## src/rtl/pint_bridge_v2_if.sv

```systemverilog
// Host-side handshake bundle for pint_bridge_v2: TX character stream in, RX character stream out.
`timescale 1ns/1ps
interface pint_bridge_v2_if #(parameter int CHAR_W = 8);
  logic              tx_valid;
  logic              tx_ready;
  logic [CHAR_W-1:0] tx_char;
  logic              tx_last;
  logic              tx_cmd_type;
  logic              rx_valid;
  logic              rx_ready;
  logic [CHAR_W-1:0] rx_char;
  logic              rx_last;

  modport master (
    output tx_valid, tx_char, tx_last, tx_cmd_type, rx_ready,
    input  tx_ready, rx_valid, rx_char, rx_last
  );
  modport slave (
    input  tx_valid, tx_char, tx_last, tx_cmd_type, rx_ready,
    output tx_ready, rx_valid, rx_char, rx_last
  );
endinterface

```

## src/rtl/pint_bridge_v2.sv

```systemverilog
// PINT host bridge: buffers TX/RX frames in FIFOs and serialises them over the PINT pins
// with a programmable bit clock; RX frames are rebuilt from the serial stream.
`timescale 1ns/1ps
module pint_bridge_v2 #(
  parameter int CHAR_W = 8,
  parameter int TX_AW  = 4,
  parameter int RX_AW  = 4,
  parameter int DIV_W  = 16
) (
  input  logic             clk,
  input  logic             reset,
  input  logic [DIV_W-1:0] div_cfg,
  pint_bridge_v2_if.slave  host,
  output logic             rx_overflow,
  input  logic             ovf_clr,
  output logic             busy,
  output logic             PINT_CLK,
  output logic             PINT_RESETN,
  output logic             PINT_WRREQ,
  output logic             PINT_WRDATA,
  output logic             PINT_RDREQ,
  input  logic             PINT_RDRDY,
  input  logic             PINT_RDDATA
);
  localparam int CW = $clog2(CHAR_W);
  localparam logic [CW-1:0] BIT_LAST = CW'(CHAR_W - 1);

  typedef enum logic [1:0] {ST_IDLE, ST_TX, ST_RX, ST_END} state_t;

  state_t            state_q, state_d;
  logic [DIV_W-1:0]  div_q, div_d, baud_q, baud_d;
  logic              pclk_q, pclk_d, wrreq_q, wrreq_d, wrdata_q, wrdata_d, rdreq_q, rdreq_d;
  logic [CHAR_W-1:0] tx_sr_q, tx_sr_d, hold_q, hold_d;
  logic [CHAR_W-2:0] rx_sr_q, rx_sr_d;
  logic [CW-1:0]     bit_cnt_q, bit_cnt_d, rx_cnt_q, rx_cnt_d;
  logic              in_cmd_q, in_cmd_d, cur_last_q, cur_last_d, hold_vld_q, hold_vld_d;
  logic              ovf_q, ovf_d, rdrdy_meta_q, rdrdy_s_q;
  logic [TX_AW:0]    tx_wp_q, tx_wp_d, tx_rp_q, tx_rp_d, tx_frames_q, tx_frames_d;
  logic [RX_AW:0]    rx_wp_q, rx_wp_d, rx_rp_q, rx_rp_d;

  // TX entries carry {cmd, last, char}; cmd is only looked at on a frame's first char
  logic [CHAR_W+1:0] tx_mem_q [1 << TX_AW];
  logic [CHAR_W:0]   rx_mem_q [1 << RX_AW];

  logic              tx_full, tx_push, tx_pop, rx_full, rx_empty, rx_pop, rx_push, rx_do_push, tick;
  logic [CHAR_W+1:0] tx_head;
  logic [CHAR_W:0]   rx_push_dat;

  assign tx_full  = (tx_wp_q[TX_AW] != tx_rp_q[TX_AW]) &&
                    (tx_wp_q[TX_AW-1:0] == tx_rp_q[TX_AW-1:0]);
  assign rx_full  = (rx_wp_q[RX_AW] != rx_rp_q[RX_AW]) &&
                    (rx_wp_q[RX_AW-1:0] == rx_rp_q[RX_AW-1:0]);
  assign rx_empty = (rx_wp_q == rx_rp_q);
  assign tx_push  = host.tx_valid && !tx_full;
  assign rx_pop   = !rx_empty && host.rx_ready;
  assign tx_head  = tx_mem_q[tx_rp_q[TX_AW-1:0]];
  assign tick     = (state_q == ST_TX || state_q == ST_RX) && (baud_q == div_q);

  assign host.tx_ready = !tx_full;
  assign host.rx_valid = !rx_empty;
  assign {host.rx_last, host.rx_char} = rx_mem_q[rx_rp_q[RX_AW-1:0]];
  assign rx_overflow = ovf_q;
  assign busy        = (state_q != ST_IDLE);
  assign PINT_CLK    = pclk_q;
  assign PINT_RESETN = ~reset;
  assign PINT_WRREQ  = wrreq_q;
  assign PINT_WRDATA = wrdata_q;
  assign PINT_RDREQ  = rdreq_q;

  always_comb begin
    state_d = state_q;   div_d = div_q;         baud_d = baud_q;
    pclk_d = pclk_q;     wrreq_d = wrreq_q;     wrdata_d = wrdata_q;  rdreq_d = rdreq_q;
    tx_sr_d = tx_sr_q;   bit_cnt_d = bit_cnt_q; in_cmd_d = in_cmd_q;  cur_last_d = cur_last_q;
    rx_sr_d = rx_sr_q;   rx_cnt_d = rx_cnt_q;   hold_d = hold_q;      hold_vld_d = hold_vld_q;
    tx_pop = 1'b0;       rx_push = 1'b0;        rx_push_dat = '0;
    case (state_q)
      ST_IDLE: begin
        baud_d = '0;
        pclk_d = 1'b0;
        if (rdrdy_s_q) begin
          state_d = ST_RX;  rdreq_d = 1'b1;  div_d = div_cfg;
          rx_cnt_d = '0;    hold_vld_d = 1'b0;
        end else if (tx_frames_q != '0) begin
          state_d = ST_TX;  div_d = div_cfg;  wrdata_d = tx_head[CHAR_W+1];
          in_cmd_d = 1'b1;  bit_cnt_d = '0;   cur_last_d = 1'b0;
        end
      end
      ST_TX, ST_RX: begin
        baud_d = tick ? '0 : baud_q + DIV_W'(1);
        if (tick) pclk_d = !pclk_q;
        if (state_q == ST_TX && tick) begin
          if (!pclk_q) begin
            wrreq_d = 1'b1;
          end else if (in_cmd_q || bit_cnt_q == BIT_LAST) begin
            if (!in_cmd_q && cur_last_q) begin
              state_d = ST_END;
            end else begin
              // first bit of the next char goes out now, so it leaves the FIFO now
              tx_pop = 1'b1;  in_cmd_d = 1'b0;  bit_cnt_d = '0;
              cur_last_d = tx_head[CHAR_W];
              wrdata_d   = tx_head[CHAR_W-1];
              tx_sr_d    = {tx_head[CHAR_W-2:0], 1'b0};
            end
          end else begin
            wrdata_d  = tx_sr_q[CHAR_W-1];
            tx_sr_d   = {tx_sr_q[CHAR_W-2:0], 1'b0};
            bit_cnt_d = bit_cnt_q + CW'(1);
          end
        end
        if (state_q == ST_RX && tick) begin
          if (!pclk_q) begin
            if (rx_cnt_q == BIT_LAST) begin
              // last is unknown until RDRDY drops, so a char waits in hold for its successor
              rx_cnt_d = '0;  hold_d = {rx_sr_q, PINT_RDDATA};  hold_vld_d = 1'b1;
              if (hold_vld_q) begin
                rx_push = 1'b1;  rx_push_dat = {1'b0, hold_q};
              end
            end else begin
              rx_sr_d  = {rx_sr_q[CHAR_W-3:0], PINT_RDDATA};
              rx_cnt_d = rx_cnt_q + CW'(1);
            end
          end else if (!rdrdy_s_q) begin
            state_d = ST_END;  hold_vld_d = 1'b0;
            if (hold_vld_q) begin
              rx_push = 1'b1;  rx_push_dat = {1'b1, hold_q};
            end
          end
        end
      end
      default: begin
        state_d = ST_IDLE;  wrreq_d = 1'b0;  rdreq_d = 1'b0;
        pclk_d = 1'b0;      wrdata_d = 1'b0; baud_d = '0;
      end
    endcase
  end

  always_comb begin
    rx_do_push  = rx_push && !rx_full;
    ovf_d       = (rx_push && rx_full) ? 1'b1 : (ovf_clr ? 1'b0 : ovf_q);
    tx_wp_d     = tx_push    ? tx_wp_q + (TX_AW+1)'(1) : tx_wp_q;
    tx_rp_d     = tx_pop     ? tx_rp_q + (TX_AW+1)'(1) : tx_rp_q;
    rx_wp_d     = rx_do_push ? rx_wp_q + (RX_AW+1)'(1) : rx_wp_q;
    rx_rp_d     = rx_pop     ? rx_rp_q + (RX_AW+1)'(1) : rx_rp_q;
    tx_frames_d = tx_frames_q;
    case ({tx_push && host.tx_last, tx_pop && tx_head[CHAR_W]})
      2'b10:   tx_frames_d = tx_frames_q + (TX_AW+1)'(1);
      2'b01:   tx_frames_d = tx_frames_q - (TX_AW+1)'(1);
      default: tx_frames_d = tx_frames_q;
    endcase
  end

  always_ff @(posedge clk) begin
    if (tx_push)    tx_mem_q[tx_wp_q[TX_AW-1:0]] <= {host.tx_cmd_type, host.tx_last, host.tx_char};
    if (rx_do_push) rx_mem_q[rx_wp_q[RX_AW-1:0]] <= rx_push_dat;
  end

  always_ff @(posedge clk) begin
    if (reset) begin
      state_q <= ST_IDLE;  div_q <= '0;      baud_q <= '0;
      pclk_q <= 1'b0;      wrreq_q <= 1'b0;  wrdata_q <= 1'b0;  rdreq_q <= 1'b0;
      tx_sr_q <= '0;       bit_cnt_q <= '0;  in_cmd_q <= 1'b0;  cur_last_q <= 1'b0;
      rx_sr_q <= '0;       rx_cnt_q <= '0;   hold_q <= '0;      hold_vld_q <= 1'b0;
      ovf_q <= 1'b0;       rdrdy_meta_q <= 1'b0;  rdrdy_s_q <= 1'b0;
      tx_wp_q <= '0;       tx_rp_q <= '0;    tx_frames_q <= '0;
      rx_wp_q <= '0;       rx_rp_q <= '0;
    end else begin
      state_q <= state_d;  div_q <= div_d;      baud_q <= baud_d;
      pclk_q <= pclk_d;    wrreq_q <= wrreq_d;  wrdata_q <= wrdata_d;  rdreq_q <= rdreq_d;
      tx_sr_q <= tx_sr_d;  bit_cnt_q <= bit_cnt_d;  in_cmd_q <= in_cmd_d;  cur_last_q <= cur_last_d;
      rx_sr_q <= rx_sr_d;  rx_cnt_q <= rx_cnt_d;    hold_q <= hold_d;      hold_vld_q <= hold_vld_d;
      ovf_q <= ovf_d;      rdrdy_meta_q <= PINT_RDRDY;  rdrdy_s_q <= rdrdy_meta_q;
      tx_wp_q <= tx_wp_d;  tx_rp_q <= tx_rp_d;  tx_frames_q <= tx_frames_d;
      rx_wp_q <= rx_wp_d;  rx_rp_q <= rx_rp_d;
    end
  end
endmodule

```

## src/flat_wrapper.sv

```systemverilog
// flat-port wrapper written by rule: the top's interface ports become plain ports
module pint_bridge_v2_flat 
#(
  parameter int CHAR_W = 8,
  parameter int TX_AW  = 4,
  parameter int RX_AW  = 4,
  parameter int DIV_W  = 16
)
  (clk, reset, div_cfg, rx_overflow, ovf_clr, busy, PINT_CLK, PINT_RESETN, PINT_WRREQ, PINT_WRDATA, PINT_RDREQ, PINT_RDRDY, PINT_RDDATA, host_tx_valid, host_tx_char, host_tx_last, host_tx_cmd_type, host_rx_ready, host_tx_ready, host_rx_valid, host_rx_char, host_rx_last);
  pint_bridge_v2_if #(.CHAR_W(CHAR_W)) host_i ();
  input  logic clk;
  input  logic reset;
  input  logic [DIV_W-1:0] div_cfg;
  output logic rx_overflow;
  input  logic ovf_clr;
  output logic busy;
  output logic PINT_CLK;
  output logic PINT_RESETN;
  output logic PINT_WRREQ;
  output logic PINT_WRDATA;
  output logic PINT_RDREQ;
  input  logic PINT_RDRDY;
  input  logic PINT_RDDATA;
  input wire logic [$bits(host_i.tx_valid)-1:0] host_tx_valid;
  input wire logic [$bits(host_i.tx_char)-1:0] host_tx_char;
  input wire logic [$bits(host_i.tx_last)-1:0] host_tx_last;
  input wire logic [$bits(host_i.tx_cmd_type)-1:0] host_tx_cmd_type;
  input wire logic [$bits(host_i.rx_ready)-1:0] host_rx_ready;
  output wire logic [$bits(host_i.tx_ready)-1:0] host_tx_ready;
  output wire logic [$bits(host_i.rx_valid)-1:0] host_rx_valid;
  output wire logic [$bits(host_i.rx_char)-1:0] host_rx_char;
  output wire logic [$bits(host_i.rx_last)-1:0] host_rx_last;
  assign host_i.tx_valid = host_tx_valid;
  assign host_i.tx_char = host_tx_char;
  assign host_i.tx_last = host_tx_last;
  assign host_i.tx_cmd_type = host_tx_cmd_type;
  assign host_i.rx_ready = host_rx_ready;
  assign host_tx_ready = host_i.tx_ready;
  assign host_rx_valid = host_i.rx_valid;
  assign host_rx_char = host_i.rx_char;
  assign host_rx_last = host_i.rx_last;
  pint_bridge_v2 #(.CHAR_W(CHAR_W), .TX_AW(TX_AW), .RX_AW(RX_AW), .DIV_W(DIV_W)) u_core (.clk(clk), .reset(reset), .div_cfg(div_cfg), .host(host_i), .rx_overflow(rx_overflow), .ovf_clr(ovf_clr), .busy(busy), .PINT_CLK(PINT_CLK), .PINT_RESETN(PINT_RESETN), .PINT_WRREQ(PINT_WRREQ), .PINT_WRDATA(PINT_WRDATA), .PINT_RDREQ(PINT_RDREQ), .PINT_RDRDY(PINT_RDRDY), .PINT_RDDATA(PINT_RDDATA));
endmodule
```

## config.mk

```make
export PLATFORM = asap7
export DESIGN_NAME = pint_bridge_v2_flat
export DESIGN_NICKNAME = d
export VERILOG_FILES = /design/src/rtl/pint_bridge_v2_if.sv /design/src/rtl/pint_bridge_v2.sv /design/src/flat_wrapper.sv
export SDC_FILE = /design/constraint.sdc
export NUM_CORES = 1
export LEC_CHECK = 0
export BUFFER_PORTS_ARGS = -buffer_cell BUFx4_ASAP7_75t_R
export CAP_MARGIN = 40
export CORE_ASPECT_RATIO = 0.7
export CORE_MARGIN = 1
export CORE_UTILIZATION = 57
export CORNER = BC
export DETAILED_ROUTE_END_ITERATION = 8
export PLACE_DENSITY = 0.86
export SETUP_SLACK_MARGIN = 40.0
export SKIP_LAST_GASP = 1
export SLEW_MARGIN = 5
export SYNTH_ARGS = -nofsm -noshare
export SYNTH_HDL_FRONTEND = slang
export SYNTH_SLANG_ARGS = --single-unit
```

## constraint.sdc

```tcl
# times in ps, capacitances in fF
create_clock -name clk -period 315 [get_ports clk]
set_input_delay 63 -clock clk [delete_from_list [all_inputs] [get_ports clk]]
set_output_delay 63 -clock clk [all_outputs]
set_load 0.5 [all_outputs]
```

==> summary.txt, run 1 <==
Worst setup path
  – CP Max Fanout: 41
  – Worst EP required: between 200 and 300 ps
  – Worst R2R Setup Slack: approximately 4.7 ps
  – CP Class: flip-flop to primary output
  – Worst Path Arrival: between 200 and 300 ps
  – Startpoint Class: flip-flop
  – CP Capture Type: primary output

Drt
  – Vias per cell: 8.063
  – Initial DRC count: between 500 and 600
  – M3 wire length: roughly 2700 um
  – Length of routed wiring on M2: roughly 2200 um
  – Top routing layer in use: M6
  – Final WL: slightly below 6000 um
  – Vias: ~20000
  – M4 WL post-DR: just over 900 um
  – DRT Pass-1 Iters: 4
  – DR DRC count: 0
  – DRT antenna net count: 0
  – Routed wire per std cell: about 2.4 um

Synthesis
  – Async set-reset flop share out of synthesis: 0
  – Net Count, Synth: ~2300
  – Synth warn: 1
  – Adder-cell share of the synthesized area: 0.001428
  – Avg Cell Area, Syn: 0.1272 um2
  – Synth cell types: 35
  – Top FF cell, synth: DFFHQNx1
  – Main combinational cell family by area after synthesis: simple AND/OR/NAND/NOR gates
  – Sequential area share after synthesis: 0.4173
  – Cell count after synthesis: 2247
  – Fraction of the mapped netlist area in compound gates: 0.2349
  – Seq cells post-synth: ~400
  – Synthesized area: between 200 and 300 um2
  – Xor and xnor area share after synthesis: 0.02306
  – Simple-gate share of the synthesized area: 0.2431

Place
  – IO buf count: 50
  – Post-DP Area: between 200 and 300 um2
  – Dpl hpwl: ~3800 um
  – Cell count after placement: about 2400
  – Gpl congestion: between 0.5 and 0.6

Worst hold path
  – Hold WC Path Type: input port to flip-flop

Clocking
  – CTS Root Cell: BUFx8
  – Cts hold-fix bufs: 0
  – Clock buffer depth: 3
  – TritonCTS clock tree: done
  – Worst skew pair latency: a little over 70 ps
  – Register clock-pin slew on the reported worst setup and hold paths: between 20 and 25 ps
  – H-tree depth: 1
  – Num CTS Buffers: 20
  – Clock Sinks: about 400

Layout
  – Most common cell after layout, fill and taps aside: NAND2x1
  – Final Non-Filler Cells: approximately 2500
  – Fin area: 309.4 um2
  – NumNets Final: approximately 2300
  – Post-layout util: 0.6213
  – Proportion of layout cells with a drive suffix above 1: 0.3839
  – Commonest cells after routing, fill and taps aside: 446 x NAND2x1, 405 x DFFHQNx1, 307 x OA21x2, 198 x INVx1, 179 x OA211x2
  – Layout overhead on the synthesized area: 8.259%
  – N_diodes: 0

Floorplan
  – Die Wd: around 29 um
  – FP Rows: 69
  – Die area: between 500 and 600 um2
  – Initial Utilization: 0.5739
  – Core area: 498.0 um2
  – IO Pins: 51
  – DIE HEIGHT: between 20 and 25 um

Timing
  – RSZ-0062 raised after global routing: true
  – Final Skew: around 8 ps
  – Worst Tran Pin Value: 98.92 ps
  – Final hold vios: 0
  – Setup TNS: -179.3 ps
  – Fin. max-slew vios: 0
  – Slew margin rel.: 0.6909
  – Crit share post-route: 1.079
  – Minimum clock period: between 300 and 400 ps
  – Setup slack after layout: -24.94 ps
  – Hold_ws: approximately 11 ps
  – Fmax: 2942 MHz
  – Setup violators final: 9

Power
  – VDD IR max: approximately 9100 uV
  – Sw Pwr: roughly 1000 uW
  – Int Pwr: 3284 uW
  – Flop pwr share: 0.518
  – Clock group share of total power: 0.354
  – Leak: ~0.24 uW
  – Cell Pwr Density: roughly 14000 nW/um2
  – Switching share of power: 0.2309
  – Power share of the combinational group: 0.128

Global route
  – Total GRT Usage: 0.1118
  – Largest net degree at the start of global routing: 59
  – GRT overflow: 0
  – First-pass GRT wire length: 8936 um
  – Number of global-route vias before repair: around 18000

Status
  – Status: complete, but fails checks
  – Violated checks: setup timing

Job
  – Max-cap viol count: 0
## worst max-delay path, cell delays in order, from the launching register on
cell      delay (ps)
DFFHQNx1          49
BUFx6f            24
OA211x2           44
OR3x1             25
AND3x1            14
AO21x1            18
BUFx4f            13
## stage by stage
step | setup slack (ps) | total power [uW]
after floorplan | -9.618 | 2724
after global placement | 3.989 | 2791
after global routing | -30.24 | 4347
after CTS | -15.41 | 4263
after detailed placement | -5.397 | 2801
final | -24.94 | 4271
## timing repair
| item | 4_1_cts | 5_1_grt |
|---|---|---|
| cloned | 9 | 13 |
| setup buffers | 15 | 14 |
| resized for setup | 51 | 81 |
| endpoints found under the setup margin | 118 | 152 |
| pin swaps | 49 | 39 |
## cell type report
| type | count | area [um2] |
|---|---|---|
| tap | 173 | 5.045 |
| clock inverter | 1 | 0.07290 |
| clock buffer | 35 | 9.390 |
| inverter | 203 | 8.952 |
| multi-input combinational | 1462 | 145.4 |
| fill | 2252 | 188.6 |
| sequential | 409 | 119.3 |
| timing repair buffer | 198 | 21.20 |
## final timing paths
path,depth (start not counted),to,from
max,6,host_rx_char[4],flip-flop
min,2,u_core.rdrdy_meta_q$_SDFF_PP0_,PINT_RDRDY
max reg2reg,15,u_core.tx_frames_q[3]$_SDFFE_PP0P_,u_core.div_q[8]$_SDFFE_PP0P_
min reg2reg,1,u_core.rdrdy_s_q$_SDFF_PP0_,u_core.rdrdy_meta_q$_SDFF_PP0_
## Yosys cell counts, types with 11 or more instances
master	count	area [um2]
NOR2x1	26	2.274
OR2x2	28	2.449
AND2x2	43	3.762
XOR2x2	22	3.528
OR3x1	112	9.798
DFFHQNx1	409	119.3
OA21x2	307	31.33
BUFx3	24	2.100
OAI21x1	23	2.683
OR4x1	15	1.531
BUFx6f	11	1.604
BUFx2	135	9.842
AND3x1	52	4.549
NAND2x1	472	41.29
XNOR2x2	18	2.887
OA211x2	179	20.88
AO21x1	111	9.710
INVx1	201	8.792
## sequential cells by signal, indices dropped and copies added, names as in the netlist, 2 cells and up, named ones only
register,count
u_core.div_q,16
u_core.bit_cnt_q,3
u_core.rx_sr_q,7
u_core.hold_q,8
u_core.tx_mem_q,160
u_core.rx_rp_q,5
u_core.rx_mem_q,144
u_core.state_q,2
u_core.rx_cnt_q,3
u_core.tx_wp_q,5
u_core.tx_frames_q,5
u_core.tx_rp_q,5
u_core.rx_wp_q,5
u_core.tx_sr_q,7
u_core.baud_q,16
## layer usage
layer  track usage  vias up
M7               0        -
M6               0        0
M5         0.01226        2
M4         0.02743       97
M3          0.2134     1509
M2          0.2917    10840
M1               -     7558
## power by group through the flow
stage,sequential (uW),combinational [uW],clock [uW]
floorplan,2280,447,0
global placement,2280,510,0
detailed placement,2280,518,0
CTS,2220,534,1510
global route,2220,570,1560
finish,2210,547,1510
## kinds of logic (layout without fill, tap and decap cells)
family,after synthesis,count (layout)
and+or+nand+nor,780,780
AOI/OAI and AO/OA,639,639
DFF,409,409
buffers and inverters,376,437
xor gates and xnor gates,41,41
adders and majority gates,2,2
Power figures use the tool's default switching activity.
==> run 2, diff against run 1 <==
- ABC_CLOCK_PERIOD_IN_PS: unset -> 315
- CELL_PAD_IN_SITES_DETAIL_PLACEMENT: unset -> 0
- CELL_PAD_IN_SITES_GLOBAL_PLACEMENT: unset -> 2
- CORE_UTILIZATION: 57 -> 38
- PLACE_DENSITY: 0.86 -> 0.85
==> run 2 against run 1 <==
The run still ends with setup timing unresolved. Global-route usage fell by 2.9 points. Clock skew rose by 1.9 ps. Via count rose by 0.71%. Critical path depth rose by 2. Non-clock buffer count rose by 36.
==> summary.txt, run 2 (synthesized netlist as in run 1, its figures left out) <==
Floorplan
  – IO Pins: 51 (unchanged)
  – FP Rows: 84 (was 69)
  – DIE HEIGHT: 24.95 um (was 20.74 um)
  – Initial Utilization: 0.3851 (was 0.5739)
  – Die Wd: 34.78 um (was 28.76 um)
  – Die area: 867.6 um2 (was 596.4 um2)
  – Core area: 742.2 um2 (was 498.0 um2)

Timing
  – Fmax: 2953 MHz (was 2942 MHz)
  – Setup slack after layout: -23.70 ps (was -24.94 ps)
  – Setup violators final: 10 (was 9)
  – Hold_ws: 5.343 ps (was 11.34 ps)
  – Minimum clock period: 338.7 ps (was 339.9 ps)
  – Worst Tran Pin Value: 108.1 ps (was 98.92 ps)
  – Fin. max-slew vios: 0 (unchanged)
  – Crit share post-route: 1.075 (was 1.079)
  – Slew margin rel.: 0.6622 (was 0.6909)
  – Final Skew: 9.952 ps (was 8.037 ps)
  – RSZ-0062 raised after global routing: true (unchanged)
  – Final hold vios: 0 (unchanged)
  – Setup TNS: -198.5 ps (was -179.3 ps)

Worst setup path
  – RR Endpoint: u_core.tx_frames_q[3]$_SDFFE_PP0P_ (unchanged)
  – Worst Path Arrival: 276 ps (was 277 ps)
  – CP peak stage delay: 51 ps (was 49 ps)
  – Worst EP required: 252 ps (about the same)
  – Worst R2R Setup Slack: -7 ps (was 5 ps)
  – Worst path most repeated cell: BUFx12f
  – Critical Path, Cell by Cell: BUFx12f > BUFx12f > NAND2x1 > OA211x2 > OR3x1 > AND3x1 > AO21x1 > BUFx4 (was BUFx6f > OA211x2 > OR3x1 > AND3x1 > AO21x1 > BUFx4f)
  – CP Class: flip-flop to primary output (unchanged)
  – CP Max Fanout: 12 (was 41)
  – CP Capture Type: primary output (unchanged)
  – Startpoint Class: flip-flop (unchanged)
  – FF-to-FF path depth: 15 (unchanged)
  – Critical Path Slowest Stage Cell: DFFHQNx2 (was DFFHQNx1)

Drt
  – Routed wire per std cell: 2.542 um (was 2.385 um)
  – M4 WL post-DR: 597 um (was 917 um)
  – Vias per cell: 7.858 (was 8.063)
  – Initial DRC count: 445 (was 568)
  – Final WL: 6518 um (was 5917 um)
  – M3 wire length: 2758 um (was 2708 um)
  – Vias: 20150 (was 20000)
  – Length of routed wiring on M2: 3062 um (was 2200 um)
  – DR DRC count: 0 (unchanged)
  – Top routing layer in use: M5 (was M6)
  – DRT antenna net count: 0 (unchanged)
  – DRT Pass-1 Iters: 4 (unchanged)

Clocking
  – Register clock-pin slew on the reported worst setup and hold paths: 17 ps (was 22 ps)
  – Num CTS Buffers: 22 (was 20)
  – TritonCTS clock tree: done (unchanged)
  – Clock Sinks: 409 (unchanged)
  – Clock buffer depth: 3 (unchanged)
  – CTS Root Cell: BUFx8 (unchanged)
  – Cts hold-fix bufs: 0 (unchanged)
  – H-tree depth: 1 (unchanged)
  – Worst skew pair latency: 74 ps (was 72 ps)

Layout
  – Largest register FFs: 160 (unchanged)
  – Most common cell after layout, fill and taps aside: NAND2x1 (unchanged)
  – Layout overhead on the synthesized area: 11.41% (was 8.259%)
  – Area of the multi-input gates: 148.6 um2 (was 145.4 um2)
  – Commonest cells after routing, fill and taps aside: 409 x NAND2x1, 404 x DFFHQNx1, 307 x OA21x2, 196 x INVx1, 179 x OA211x2 (was 446 x NAND2x1, 405 x DFFHQNx1, 307 x OA21x2, 198 x INVx1, 179 x OA211x2)
  – N_diodes: 0 (unchanged)
  – Fill cells: 3506 (was 2252)
  – Storage element area: 119.4 um2 (was 119.3 um2)
  – NumNets Final: 2372 (was 2329)
  – Proportion of layout cells with a drive suffix above 1: 0.4135 (was 0.3839)

Power
  – Switching share of power: 0.2403 (was 0.2309)
  – Clock group share of total power: 0.352 (was 0.354)
  – Int Pwr: 3254 uW (was 3284 uW)
  – Leak: 0.2514 uW (was 0.2374 uW)
  – VDD IR max: 11670 uV (was 9056 uV)
  – Cell Pwr Density: 13450 nW/um2 (was 13800 nW/um2)
  – Sw Pwr: 1029 uW (was 986.1 uW)
  – Power share of the combinational group: 0.132 (was 0.128)
  – Flop pwr share: 0.516 (was 0.518)

Place
  – Gpl congestion: 0.5472 (was 0.5866)
  – Dpl hpwl: 4020 um (was 3797 um)
  – IO buf count: 50 (unchanged)
  – Setup WS pre-CTS: -2.470 ps (was -5.397 ps)

Global route
  – GRT overflow: 0 (unchanged)
  – First-pass GRT wire length: 9276 um (was 8936 um)
  – Number of global-route vias before repair: 16760 (was 17580)
  – Largest net degree at the start of global routing: 102 (was 59)
  – Total GRT Usage: 0.08241 (was 0.1118)

Status
  – Violated checks: setup timing (unchanged)
  – Status: complete, but fails checks (unchanged)

Worst hold path
  – Min-delay src: PINT_RDRDY (unchanged)
  – Hold path depth: 2 (unchanged)
  – Hold WC Path Type: input port to flip-flop (unchanged)
  – Hold EP: u_core.rdrdy_meta_q$_SDFF_PP0_ (unchanged)

Job
  – Max-cap viol count: 0 (unchanged)
## run 2: cell types whose count changed in the layout (fill, tap and decap cells not counted), sizes merged
cell	previous run	this run
BUF	233	268
INV	204	209
OR2	28	33
## run 2: cell type report
type / count / share of cell area
inverter: 203 / 0.02834
timing repair buffer: 234 / 0.08118
tap: 211 / 0.01932
multi-input combinational: 1467 / 0.4667
sequential: 409 / 0.3748
clock buffer: 34 / 0.02793
clock inverter: 6 / 0.001648
## run 2: critical path: cells and delay by family (launching register included)
family / cells / cell delay (ps)
simple gates: 3 / 43
compound gates: 2 / 45
buf+inv: 3 / 56
flops: 1 / 51
## run 2: metal layers
metal,global-route usage,vias to the layer above
M7,0,-
M3,0.1441,1085
M1,-,7651
M6,0,0
M5,0.009644,0
M4,0.01237,79
M2,0.2366,11330
## run 2: power groups by stage
stage / Sequential, uW / Clock [uW] / Combinational (uW)
6_report: 2210 / 1510 / 564
5_1_grt: 2210 / 1580 / 588
4_1_cts: 2210 / 1520 / 540
3_5_place_dp: 2280 / 0 / 525
3_3_place_gp: 2280 / 0 / 523
2_1_floorplan: 2280 / 0 / 447
## run 2: worst max path at each step
stage                                     start                            endpoint  slack (ps)  depth (start not counted)
floorplan           u_core.baud_q[1]$_SDFF_PP0_  u_core.tx_frames_q[3]$_SDFFE_PP0P_         -10                         15
global placement                      flip-flop  u_core.tx_frames_q[3]$_SDFFE_PP0P_           2                         13
detailed placement                    flip-flop  u_core.tx_frames_q[3]$_SDFFE_PP0P_          -2                         13
CTS                                   flip-flop                        host_rx_last         -20                          8
global route                          flip-flop                     host_rx_char[5]         -31                          8
finish                                flip-flop                        host_rx_last         -24                          8
## run 2: timing repair
action	4_1_cts	5_1_grt
cloned	8	27
pin swaps	22	56
setup buffers	25	27
resized for setup	68	143
endpoints found under the setup margin	143	188
## run 2: stage by stage
step / instance area [um2] / total power (uW) / std cells / util
floorplan: 286.3 / 2724 / 2247 / -
global placement: 292.4 / 2804 / 2437 / 0.3940
detailed placement: 292.4 / 2806 / 2437 / 0.3940
CTS: 307.0 / 4276 / 2510 / 0.4137
global route: 318.4 / 4382 / 2564 / 0.4290
finish: 318.4 / 4284 / 2564 / 0.4290
==> run 3, diff against run 2 <==
- CELL_PAD_IN_SITES_DETAIL_PLACEMENT: 0 -> 1
==> run 3 against run 2 <==
The run still ends with setup timing unresolved. Clock-buffer cell count is 3 lower. Critical path type unchanged. Global-route usage increased by 0.31 points. First-iteration DRC count down 11%. Register-to-register slack better by 2 ps. Critical endpoint is now host_rx_char[4]. Via count increased by 0.15%. Largest power group unchanged.
==> summary.txt, run 3 (synthesized netlist as in run 1, its figures left out) <==
Global route
  – Total GRT Usage: 0.08551 (was 0.08241)
  – Number of global-route vias before repair: 17780 (was 16760)
  – GRT overflow: 0 (unchanged)
  – Largest net degree at the start of global routing: 102 (unchanged)
  – First-pass GRT wire length: 9665 um (was 9276 um)

Power
  – PnR Total Power: 4396 uW (was 4284 uW)
  – Cell Pwr Density: 13600 nW/um2 (was 13450 nW/um2)
  – Leak: 0.2594 uW (was 0.2514 uW)
  – VDD IR max: 7013 uV (was 11670 uV)

Worst setup path
  – CP Class: flip-flop to primary output (unchanged)
  – Worst Path Arrival: 276 ps (about the same)
  – CP Max Fanout: 13 (was 12)
  – Startpoint Class: flip-flop (unchanged)
  – Worst path bufs/invs: 3 (unchanged)
  – Critical Path Slowest Stage Cell: DFFHQNx2 (unchanged)
  – Worst EP required: 252 ps (about the same)
  – CP peak stage delay: 50 ps (was 51 ps)
  – Critical Path, Cell by Cell: BUFx12f > BUFx12f > NAND2x1 > OA211x2 > OA21x2 > AO21x1 > AO21x1 > BUFx4 (was BUFx12f > BUFx12f > NAND2x1 > OA211x2 > OR3x1 > AND3x1 > AO21x1 > BUFx4)
  – CP top delay family: compound AO/OA/AOI/OAI gates (was buffers and inverters)
  – CP Capture Type: primary output (unchanged)

Layout
  – Commonest cells after routing, fill and taps aside: 403 x DFFHQNx1, 365 x NAND2x1, 307 x OA21x2, 196 x INVx1, 179 x OA211x2 (was 409 x NAND2x1, 404 x DFFHQNx1, 307 x OA21x2, 196 x INVx1, 179 x OA211x2)
  – Proportion of layout cells with a drive suffix above 1: 0.4345 (was 0.4135)
  – Largest register FFs: 160 (unchanged)
  – N_diodes: 0 (unchanged)
  – Most common cell after layout, fill and taps aside: DFFHQNx1 (was NAND2x1)
  – NumNets Final: 2377 (was 2372)
  – Fill cells: 4407 (was 3506)
  – Layout overhead on the synthesized area: 13.12% (was 11.41%)

Clocking
  – H-tree depth: 1 (unchanged)
  – TritonCTS clock tree: done (unchanged)
  – Worst skew pair latency: 75 ps (was 74 ps)
  – Register clock-pin slew on the reported worst setup and hold paths: 16 ps (was 17 ps)
  – Clock Sinks: 409 (unchanged)
  – Clock buffer depth: 3 (unchanged)
  – Num CTS Buffers: 21 (was 22)
  – CTS Root Cell: BUFx8 (unchanged)

Timing
  – Setup violators final: 10 (unchanged)
  – Slew margin rel.: 0.6486 (was 0.6622)
  – Minimum clock period: 339.3 ps (was 338.7 ps)
  – Setup slack after layout: -24.25 ps (was -23.70 ps)
  – Fmax: 2948 MHz (was 2953 MHz)
  – Worst Tran Pin Value: 112.5 ps (was 108.1 ps)
  – RSZ-0062 raised after global routing: true (unchanged)
  – Crit share post-route: 1.077 (was 1.075)
  – Final Skew: 11.96 ps (was 9.952 ps)
  – Fin. max-slew vios: 0 (unchanged)
  – Final hold vios: 0 (unchanged)

Job
  – Max-cap viol count: 0 (unchanged)

Drt
  – Routed wire per std cell: 2.699 um (was 2.542 um)
  – Initial DRC count: 398 (was 445)
  – Length of routed wiring on M2: 3129 um (was 3062 um)
  – DRT Pass-1 Iters: 4 (unchanged)
  – Vias: 20180 (was 20150)
  – M4 WL post-DR: 604 um (was 597 um)
  – Final WL: 6930 um (was 6518 um)
  – Vias per cell: 7.857 (was 7.858)
  – DR DRC count: 0 (unchanged)
  – DRT antenna net count: 0 (unchanged)
  – M3 wire length: 3112 um (was 2758 um)

Floorplan
  – Core area: 742.2 um2 (unchanged)
  – Die Wd: 34.78 um (unchanged)
  – IO Pins: 51 (unchanged)
  – FP Rows: 84 (unchanged)
  – Initial Utilization: 0.3851 (unchanged)
  – Die area: 867.6 um2 (unchanged)
  – DIE HEIGHT: 24.95 um (unchanged)

Place
  – Setup WS pre-CTS: -5.728 ps (was -2.470 ps)
  – IO buf count: 50 (unchanged)
  – Gpl congestion: 0.5472 (unchanged)
  – Dpl hpwl: 4278 um (was 4020 um)

Status
  – Violated checks: setup timing (unchanged)
  – Status: complete, but fails checks (unchanged)

Worst hold path
  – Hold WC Path Type: input port to flip-flop (unchanged)
run 3: cell types whose count changed in the layout (fill, tap and decap cells not counted), sizes merged:
cell     delta
CKINVDC     +1
OR3         +1
BUF         +2
run 3: final timing paths:
kind                                                            to  depth (start not counted)  slack [ps]                      startpoint
worst min register to register         u_core.rdrdy_s_q$_SDFF_PP0_                          1          36  u_core.rdrdy_meta_q$_SDFF_PP0_
worst max-delay path                               host_rx_char[4]                          8         -24                       flip-flop
worst min-delay path                u_core.rdrdy_meta_q$_SDFF_PP0_                          2           7                      PINT_RDRDY
worst max register to register  u_core.tx_frames_q[3]$_SDFFE_PP0P_                         15          -5                       flip-flop
run 3: what timing repair did:
item	4_1_cts	5_1_grt
hold buffers	0	0
pin swaps	16	75
endpoints found under the setup margin	143	165
setup buffers	15	34
cloned	3	41
resized for setup	51	234
run 3: cell type report:
class / instances / area [um2] / share of cell area
clock inverters: 7 / 0.9477 / 0.002931
multi-input cells: 1468 / 151.2 / 0.4675
inverters: 203 / 9.025 / 0.02792
well taps: 211 / 6.153 / 0.01903
repair buffers: 239 / 27.12 / 0.08388
clock buffers: 31 / 9.535 / 0.02949
flip-flops and latches: 409 / 119.4 / 0.3692
run 3: power by group:
group	leakage (uW)	internal (uW)	switching (uW)
Combinational	0.191	322	243
Sequential	0.0578	2130	77.2
Clock	0.0102	890	732
Total	0.259	3340	1050
run 3: stage by stage:
step                hold slack, ps  cells  area, um2  TNS, ps    util
finish                       7.172   2568      323.3   -199.2  0.4356
detailed placement           37.69   2437      292.4   -5.728  0.3940
global route                 2.408   2568      323.3   -314.2  0.4356
floorplan                    32.84   2247      286.3   -12.13       -
global placement             40.88   2437      292.4        0  0.3940
CTS                         0.7299   2493      306.0   -204.4  0.4122
run 3: per-layer routing:
layer / vias up / track usage / part of all wire
M5: 0 / 0.008619 / 0.012
M2: 11480 / 0.2322 / 0.45
M3: 968 / 0.1604 / 0.45
M6: 0 / 0 / 0
M7: - / 0 / 0
M1: 7662 / - / -
M4: 71 / 0.01451 / 0.087
